**src/rtl/bran_pred_pkg.sv**
```systemverilog
// Shared types and counter constants for the branch predictor.
package bran_pred_pkg;

    // Field widths are sized for the largest supported configuration.
    // Narrower instances zero-extend into these fields.
    localparam int MAX_ADDR_W    = 30;
    localparam int MAX_CTR_BITS  = 4;
    localparam int MAX_HIST_BITS = 8;

    typedef struct packed {
        logic                    valid;
        logic [MAX_ADDR_W-1:0]   tag;
        logic [MAX_ADDR_W-1:0]   target;
        logic [MAX_CTR_BITS-1:0] ctr;
    } btb_entry_t;

    typedef logic [MAX_HIST_BITS-1:0] hist_t;

    // Weakly-taken value: the MSB alone set.
    function automatic logic [MAX_CTR_BITS-1:0] ctr_wt(input int bits);
        return MAX_CTR_BITS'(1) << (bits - 1);
    endfunction

    // Weakly-not-taken value: one below weakly-taken.
    function automatic logic [MAX_CTR_BITS-1:0] ctr_wn(input int bits);
        return ctr_wt(bits) - MAX_CTR_BITS'(1);
    endfunction

endpackage

```
**src/rtl/bran_pred_param_sat_counter.sv**
```systemverilog
// Saturating up/down next-value function for a direction counter.
module sat_counter #(
    parameter int CTR_BITS = 2
) (
    input  logic [CTR_BITS-1:0] ctr,
    input  logic                inc,
    output logic [CTR_BITS-1:0] ctr_nxt
);

    localparam logic [CTR_BITS-1:0] CTR_MAX = '1;

    // Step toward the outcome, holding at either limit.
    always_comb begin
        ctr_nxt = ctr;
        if (inc) begin
            if (ctr != CTR_MAX) ctr_nxt = ctr + CTR_BITS'(1);
        end else begin
            if (ctr != '0) ctr_nxt = ctr - CTR_BITS'(1);
        end
    end

endmodule

```
**src/rtl/bran_pred_param.sv**
```systemverilog
// Direct-mapped BTB with saturating direction counters and optional
// gshare indexing. Lookup is combinational; training is one update
// per resolved branch, applied on the following clock edge.
module bran_pred_param
    import bran_pred_pkg::*;
#(
    parameter int ADDR_W    = 30,
    parameter int ENTRIES   = 16,
    parameter int CTR_BITS  = 2,
    parameter int HIST_BITS = 0
) (
    input  logic                                   CLK,
    input  logic                                   RST,
    input  logic [ADDR_W-1:0]                      lkp_addr,
    output logic                                   lkp_hit,
    output logic                                   lkp_take,
    output logic [ADDR_W-1:0]                      lkp_target,
    output logic [((HIST_BITS > 0) ? HIST_BITS : 1)-1:0] lkp_hist,
    input  logic                                   upd_en,
    input  logic [ADDR_W-1:0]                      upd_addr,
    input  logic [((HIST_BITS > 0) ? HIST_BITS : 1)-1:0] upd_hist,
    input  logic                                   upd_taken,
    input  logic [ADDR_W-1:0]                      upd_target
);

    localparam int IDX_W = $clog2(ENTRIES);
    localparam int HW    = (HIST_BITS > 0) ? HIST_BITS : 1;

    btb_entry_t              tbl_q [ENTRIES];
    logic [HW-1:0]           hist_q;
    logic [IDX_W-1:0]        lkp_idx;
    logic [IDX_W-1:0]        upd_idx;
    logic [MAX_ADDR_W-1:0]   lkp_tag;
    logic [MAX_ADDR_W-1:0]   upd_tag;
    btb_entry_t              lkp_e;
    btb_entry_t              upd_e;
    logic                    upd_match;
    logic [CTR_BITS-1:0]     ctr_nxt;

    generate
        if (HIST_BITS > 0) begin : g_gshare
            assign lkp_idx = lkp_addr[IDX_W-1:0] ^ IDX_W'(hist_q);
            assign upd_idx = upd_addr[IDX_W-1:0] ^ IDX_W'(upd_hist);

            if (HW == 1) begin : g_h1
                // Single-bit history simply records the last outcome.
                always_ff @(posedge CLK) begin
                    if (RST)         hist_q <= '0;
                    else if (upd_en) hist_q <= upd_taken;
                end
            end else begin : g_hn
                // Shift each resolved outcome into the global history.
                always_ff @(posedge CLK) begin
                    if (RST)         hist_q <= '0;
                    else if (upd_en) hist_q <= {hist_q[HW-2:0], upd_taken};
                end
            end
        end else begin : g_bimodal
            logic unused_hist;
            assign lkp_idx     = lkp_addr[IDX_W-1:0];
            assign upd_idx     = upd_addr[IDX_W-1:0];
            assign hist_q      = '0;
            assign unused_hist = ^upd_hist;
        end
    endgenerate

    assign lkp_tag = MAX_ADDR_W'(lkp_addr[ADDR_W-1:IDX_W]);
    assign upd_tag = MAX_ADDR_W'(upd_addr[ADDR_W-1:IDX_W]);

    // Lookup path: read the indexed entry as it stands before any update.
    always_comb begin
        lkp_e      = tbl_q[lkp_idx];
        lkp_hit    = lkp_e.valid && (lkp_e.tag == lkp_tag);
        lkp_take   = lkp_hit && lkp_e.ctr[CTR_BITS-1];
        lkp_target = lkp_e.target[ADDR_W-1:0];
        lkp_hist   = hist_q;
    end

    // Update path: find whether the resolving branch owns its slot.
    always_comb begin
        upd_e     = tbl_q[upd_idx];
        upd_match = upd_e.valid && (upd_e.tag == upd_tag);
    end

    sat_counter #(
        .CTR_BITS (CTR_BITS)
    ) u_sat (
        .ctr     (upd_e.ctr[CTR_BITS-1:0]),
        .inc     (upd_taken),
        .ctr_nxt (ctr_nxt)
    );

    // Train the table: bump a matching entry, or allocate on a taken miss.
    always_ff @(posedge CLK) begin
        if (RST) begin
            for (int i = 0; i < ENTRIES; i++) begin
                tbl_q[i] <= '{valid: 1'b0, tag: '0, target: '0,
                              ctr: ctr_wn(CTR_BITS)};
            end
        end else if (upd_en) begin
            if (upd_match) begin
                tbl_q[upd_idx].ctr <= MAX_CTR_BITS'(ctr_nxt);
                if (upd_taken) tbl_q[upd_idx].target <= MAX_ADDR_W'(upd_target);
            end else if (upd_taken) begin
                tbl_q[upd_idx] <= '{valid: 1'b1, tag: upd_tag,
                                    target: MAX_ADDR_W'(upd_target),
                                    ctr: ctr_wt(CTR_BITS)};
            end
        end
    end

endmodule

```
**config.mk**
```make
export PLATFORM = asap7
export DESIGN_NAME = bran_pred_param
export DESIGN_NICKNAME = d
export VERILOG_FILES = /design/src/rtl/bran_pred_pkg.sv /design/src/rtl/bran_pred_param_sat_counter.sv /design/src/rtl/bran_pred_param.sv
export SDC_FILE = /design/constraint.sdc
export NUM_CORES = 1
export LEC_CHECK = 0
export BUFFER_PORTS_ARGS = -buffer_cell BUFx4_ASAP7_75t_R
export CAP_MARGIN = 5
export CORE_MARGIN = 2.5
export CORE_UTILIZATION = 30
export CORNER = WC
export DETAILED_ROUTE_END_ITERATION = 6
export HOLD_SLACK_MARGIN = 8.0
export PLACE_DENSITY_LB_ADDON = 0.08
export RECOVER_POWER = 50
export SLEW_MARGIN = 20
export SYNTH_ARGS = -nofsm -noshare
export SYNTH_HDL_FRONTEND = slang
export SYNTH_HIERARCHICAL = 1
export SYNTH_MINIMUM_KEEP_SIZE = 0
export SYNTH_SLANG_ARGS = --single-unit
```
**constraint.sdc**
```tcl
# times in ps, capacitances in fF
create_clock -name CLK -period 2120 [get_ports CLK]
set_clock_uncertainty 15 [all_clocks]
set_input_delay 424 -clock CLK [delete_from_list [all_inputs] [get_ports CLK]]
set_output_delay 424 -clock CLK [all_outputs]
set_load 2 [all_outputs]
```
After elaboration in Yosys (flattened, before gate mapping)
Memories as Yosys holds them, arrays and structs flattened.
Index checks and enable logic that the tools add are counted.
{"block": "totals", "ram_bits": 944, "wordCells": 36, "mem_count": 1, "output_inout_bits": 33, "in_bits": 95, "register_bits": 0}
{"block": "classes", "mux": 23, "addsub": 2, "n_bitwise": 2, "eq_ne": 3, "reduce_logical": 5}
{"name": "tbl_q", "words": 16, "word_bits": 59, "read_ports": 2, "rd_ports_with_merged_regs": 0, "write_ports": 16, "line_no": "bran_pred_param.sv:29", "source": "btb_entry_t tbl_q [ENTRIES];"}
{"cell": "30-bit by 26-bit equality test with 1-bit output", "count": 2}
{"cell": "59-bit two-way mux", "count": 1}
{"cell": "59-bit OR reduction", "count": 1}
{"cell": "30-bit two-way mux", "count": 1}
{"cell": "1-bit two-way mux", "count": 15}
{"cell": "2-bit two-way mux", "count": 4}
{"cell": "4-bit two-way mux", "count": 1}
{"cell": "1-bit logical AND", "count": 3}
{"cell": "3-bit two-way mux", "count": 1}
{"cell": "2-bit by 1-bit adder with 2-bit output, second input constant", "count": 1}
{"cell": "2-bit inequality test, second input constant", "count": 1}
{"cell": "1-bit OR", "count": 2}
{"cell": "2-bit nonzero test", "count": 1}
{"cell": "2-bit by 1-bit subtractor with 2-bit output, second input constant", "count": 1}

Longest topological paths before layout
An unclocked memory read counts as a cell.
{"block": "logic_depth", "word_depth": 10, "mapped_depth": 20}

Modules after synthesis
Netlist, hierarchy kept.
{"module": "bran_pred_param", "cells_per_inst": 7270, "n_inst": 1, "area_per_inst_um2": 818.725, "seq_area_each_um2": 275.270}
{"module": "sat_counter", "cells_per_inst": 3, "n_inst": 1, "area_per_inst_um2": 0.306, "seq_area_each_um2": 0.000}

Worst setup path before layout
No wires, ideal clock.
{"block": "synth_path", "path_type": "input to output", "startpoint": "input lkp_addr[1]", "endpoint": "output lkp_take", "path_buffers": 4, "path_slack_ps": 693.7, "t_arrival_ps": 987.3, "cell_stages": 13, "path_cell_list": "BUFx2 -> BUFx2 -> BUFx2 -> BUFx2 -> NAND2x1 -> OA211x2 -> OR3x1 -> OA211x2 -> OA21x2 -> AOI21x1 -> AND4x1 -> AND4x1 -> OA21x2"}
{"block": "synth_between", "elab_chain_cells": 4}
{"item": "start, declared", "line_no": "bran_pred_param.sv:14", "source": "input logic [ADDR_W-1:0] lkp_addr,"}
{"item": "memory 16 x 59 bit (*)"}
{"item": "30-bit by 26-bit equality test with 1-bit output", "line_no": "bran_pred_param.sv:73", "source": "lkp_hit = lkp_e.valid && (lkp_e.tag == lkp_tag);"}
{"item": "1-bit logical AND (*)", "line_no": "bran_pred_param.sv:73"}
{"item": "via lkp_hit", "line_no": "bran_pred_param.sv:15", "source": "output logic lkp_hit,"}
{"item": "1-bit logical AND (*)", "line_no": "bran_pred_param.sv:74", "source": "lkp_take = lkp_hit && lkp_e.ctr[CTR_BITS-1];"}
{"item": "end, declared", "line_no": "bran_pred_param.sv:16", "source": "output logic lkp_take,"}
Mark *: on every way through the listed nets, which the timed path passes. The rest lies on a longest branch.

==> run summary <==
Outcome -> complete, but fails checks
Failing checks -> slew limit
Diodes inserted -> 0
Total wire length -> 28770 µm
Clock Tree Root -> BUFx16f
Routability congestion estimate -> 0.5659
Vias per cell -> 8.608
Most frequent cells in the layout -> DFFHQNx1 (944), AO21x1 (940), INVx1 (909)
Biggest regs -> tbl_q x944
Clock-pin slew on the worst setup and hold paths -> 21 ps
Seq/Total Area, Yosys -> 0.3361
Postcts setup bufs -> 0
Post-synth ARST share -> 0
Setup violators final -> 0
Largest Register -> tbl_q
Gate count of the mapped netlist -> 7273
Final Cycle Share -> 0.9066
Compound-Gate Fraction of Synth Area -> 0.2622
Vias in the first global route -> 54200
P_leak -> 11.19 µW
CP arrival -> 2024 ps
Initial Util -> 0.3029
RSZ-0062 raised after global routing -> false
Width of the die -> 57.25 µm
Kind of end point of the critical path -> register
Post-Syn Area -> 819.0 µm²
Clock Latency Late Sink -> 139 ps
Via count -> 64950
CP Data Required Time -> 2222 ps
Max FFs per register -> 944
Worst-path fanout max -> 74
Detail Placement HPWL -> 16500 µm
PD cells -> 1204 nW/µm²
Yosys warns -> 33
Cell Rows -> 192
Die area -> 3278 µm²
Syn_area_per_cell -> 0.1126 µm²
IO Pins -> 128
GR Overflow Total -> 0
Die height -> 57.25 µm
Core area -> 2704 µm²
Logic pwr share -> 0.130
Number of max-cap violations -> 0
Slew Viols, Final -> 778
Clock buffer count from CTS -> 66
Post-DP Area -> 810.5 µm²
Setup CP Type -> in2reg
Relative max-transition margin -> -0.7636
P_int -> 758.9 µW
Post-CTS resize count -> 0
Most common cell after layout, fill and taps aside -> DFFHQNx1
Hold Violations, Final -> 0
Share of layout cells above drive strength 1 -> 0.2146
Minimum clock period -> 1922 ps
Post-synthesis simple-gate area fraction -> 0.2811
DR DRC count -> 0
M2 Resource Use GR -> 0.2408
Cell variety after synth -> 43
Fmax -> 520.3 MHz
Synthesized Nets -> 7368
Switching power -> 252.6 µW
Number of I/O port buffers -> 125
CP Cell Sequence -> BUFx12 > BUFx2 > BUFx5 > BUFx16f > NAND2x1 > OA21x2 > AO32x1 > AO221x1 > AO21x1 > OR5x1 > OR5x1 > OR5x1 > BUFx2 > BUFx5 > BUFx5 > BUFx16f > AND3x1 > AO21x2
First-pass GRT wire length -> 39030 µm
DRT iter0 DRCs -> 1324
Sequential share of power -> 0.417
Final TNS setup -> 0 ps
Xor/xnor share of the synthesized area -> 0.005679
# nets final -> 7009
Register bit total from synthesis -> 944
Critical-path top delay cell -> BUFx2
Pin count of the biggest net entering global routing -> 87
H-Tree Depth -> 3
Core Util, Final -> 0.3142
Drt first pass iters -> 4
Final instance area -> 849.6 µm²
Sw Ratio -> 0.2470
VDD IR max -> 563.8 µV
Slew @ Worst Pin -> 564.3 ps
WL/cell -> 3.814 µm
CTS tree -> done
Total GRT Usage -> 0.1002
Crit path largest cell delay -> 203 ps
Hold-fix buffers, CTS -> 0
Hold Path Class -> reg2reg
Adder-Cell Fraction of Synth Area -> 0.0003204
Clock network power share -> 0.453
Clock Sink Count -> 944
Routed Antenna Nets -> 0
GRT Max-Usage Layer -> M2
M4 Use GR -> 0.02374
Top_reg_cell synth -> DFFHQNx1
Main combinational cell family by area after synthesis -> simple AND/OR/NAND/NOR gates
M3 Usage GRT -> 0.2065
CTS Buffer Depth -> 3
Crit start category -> primary input
Synth-to-layout area growth -> 3.728%
[power groups by stage]
| stage | Sequential (µW) | Combinational [µW] | Clock [µW] |
|---|---|---|---|
| after CTS | 427 | 132 | 468 |
| after global routing | 426 | 139 | 482 |
| final | 426 | 133 | 463 |
| after detailed placement | 440 | 132 | 0 |
| after floorplan | 440 | 104 | 0 |
| after global placement | 440 | 132 | 0 |
[metrics by stage]
stage / instances / worst slack, ps / hold WS [ps] / power, µW
2_1_floorplan: 7273 / 693.7 / 60.02 / 544.1
3_3_place_gp: 7405 / 297.1 / 62.59 / 572.0
3_5_place_dp: 7409 / 300.5 / 62.93 / 572.0
4_1_cts: 7530 / 348.4 / 63.40 / 1027
5_1_grt: 7545 / 201.9 / 64.91 / 1046
6_report: 7545 / 198.1 / 63.69 / 1023
[synth_stat cells (all sizes together) (7+ instances only)]
library cell	instances	share of area
BUF	715	0.066
OA21	137	0.017
NAND2	681	0.074
AND3	531	0.057
NOR3	16	0.0031
AO21	1128	0.12
OR4	33	0.0041
AOI211	11	0.0023
OA211	597	0.085
OAI21	87	0.012
AO32	35	0.0050
AOI21	19	0.0027
AO221	8	0.0014
NAND3	10	0.0020
AO31	7	0.0020
AO22	14	0.0022
OR5	10	0.0014
AND5	12	0.0017
AND4	34	0.0042
AND2	38	0.0041
INV	916	0.049
XNOR2	29	0.0057
DFFHQN	944	0.34
OR2	48	0.0051
AOI22	18	0.0032
OR3	626	0.067
NOR2	542	0.058
[cell type report]
| type | count | area, µm² |
|---|---|---|
| tie cells | 1 | 0.04374 |
| flip-flops and latches | 944 | 275.3 |
| multi-input cells | 4697 | 449.9 |
| inverters | 916 | 40.33 |
| clock buffers | 110 | 34.67 |
| clock inverters | 11 | 2.858 |
| fillers | 12850 | 1855 |
| well taps | 578 | 16.85 |
| repair buffers | 288 | 29.66 |
[kinds of logic after synthesis]
group | Yosys count
other | 1
adder cells (fa/ha/maj) | 2
flip-flops | 944
XOR/XNOR | 29
AO/OA/AOI/OAI | 2085
buffers and inverters | 1631
AND/OR/NAND/NOR | 2581
[worst max-delay path, delay by kind of cell]
family,cells,cell delay (ps)
AO/OA/AOI/OAI,5,237
buffers and inverters,8,811
AND/OR/NAND/NOR,5,342
[path summary, 6_finish.rpt]
| kind | start | to | slack [ps] | depth (start not counted) |
|---|---|---|---|---|
| setup / recovery | upd_addr[1] | tbl_q[10][45] | 198 | 18 |
| hold / removal | tbl_q[4][58] | tbl_q[4][58] | 64 | 1 |
| setup reg to reg | tbl_q[15][55] | tbl_q[10][45] | 899 | 14 |
| hold reg to reg | tbl_q[4][58] | tbl_q[4][58] | 64 | 1 |
[metal layers]
metal	up-vias	part of all wire	wire length [µm]
M7	-	0	0
M3	3190	0.48	13920
M4	281	0.074	2123
M1	23760	-	-
M6	0	0	0
M5	2	0.017	490
M2	37710	0.43	12240
No activity file was read; power rests on OpenSTA's default activity.
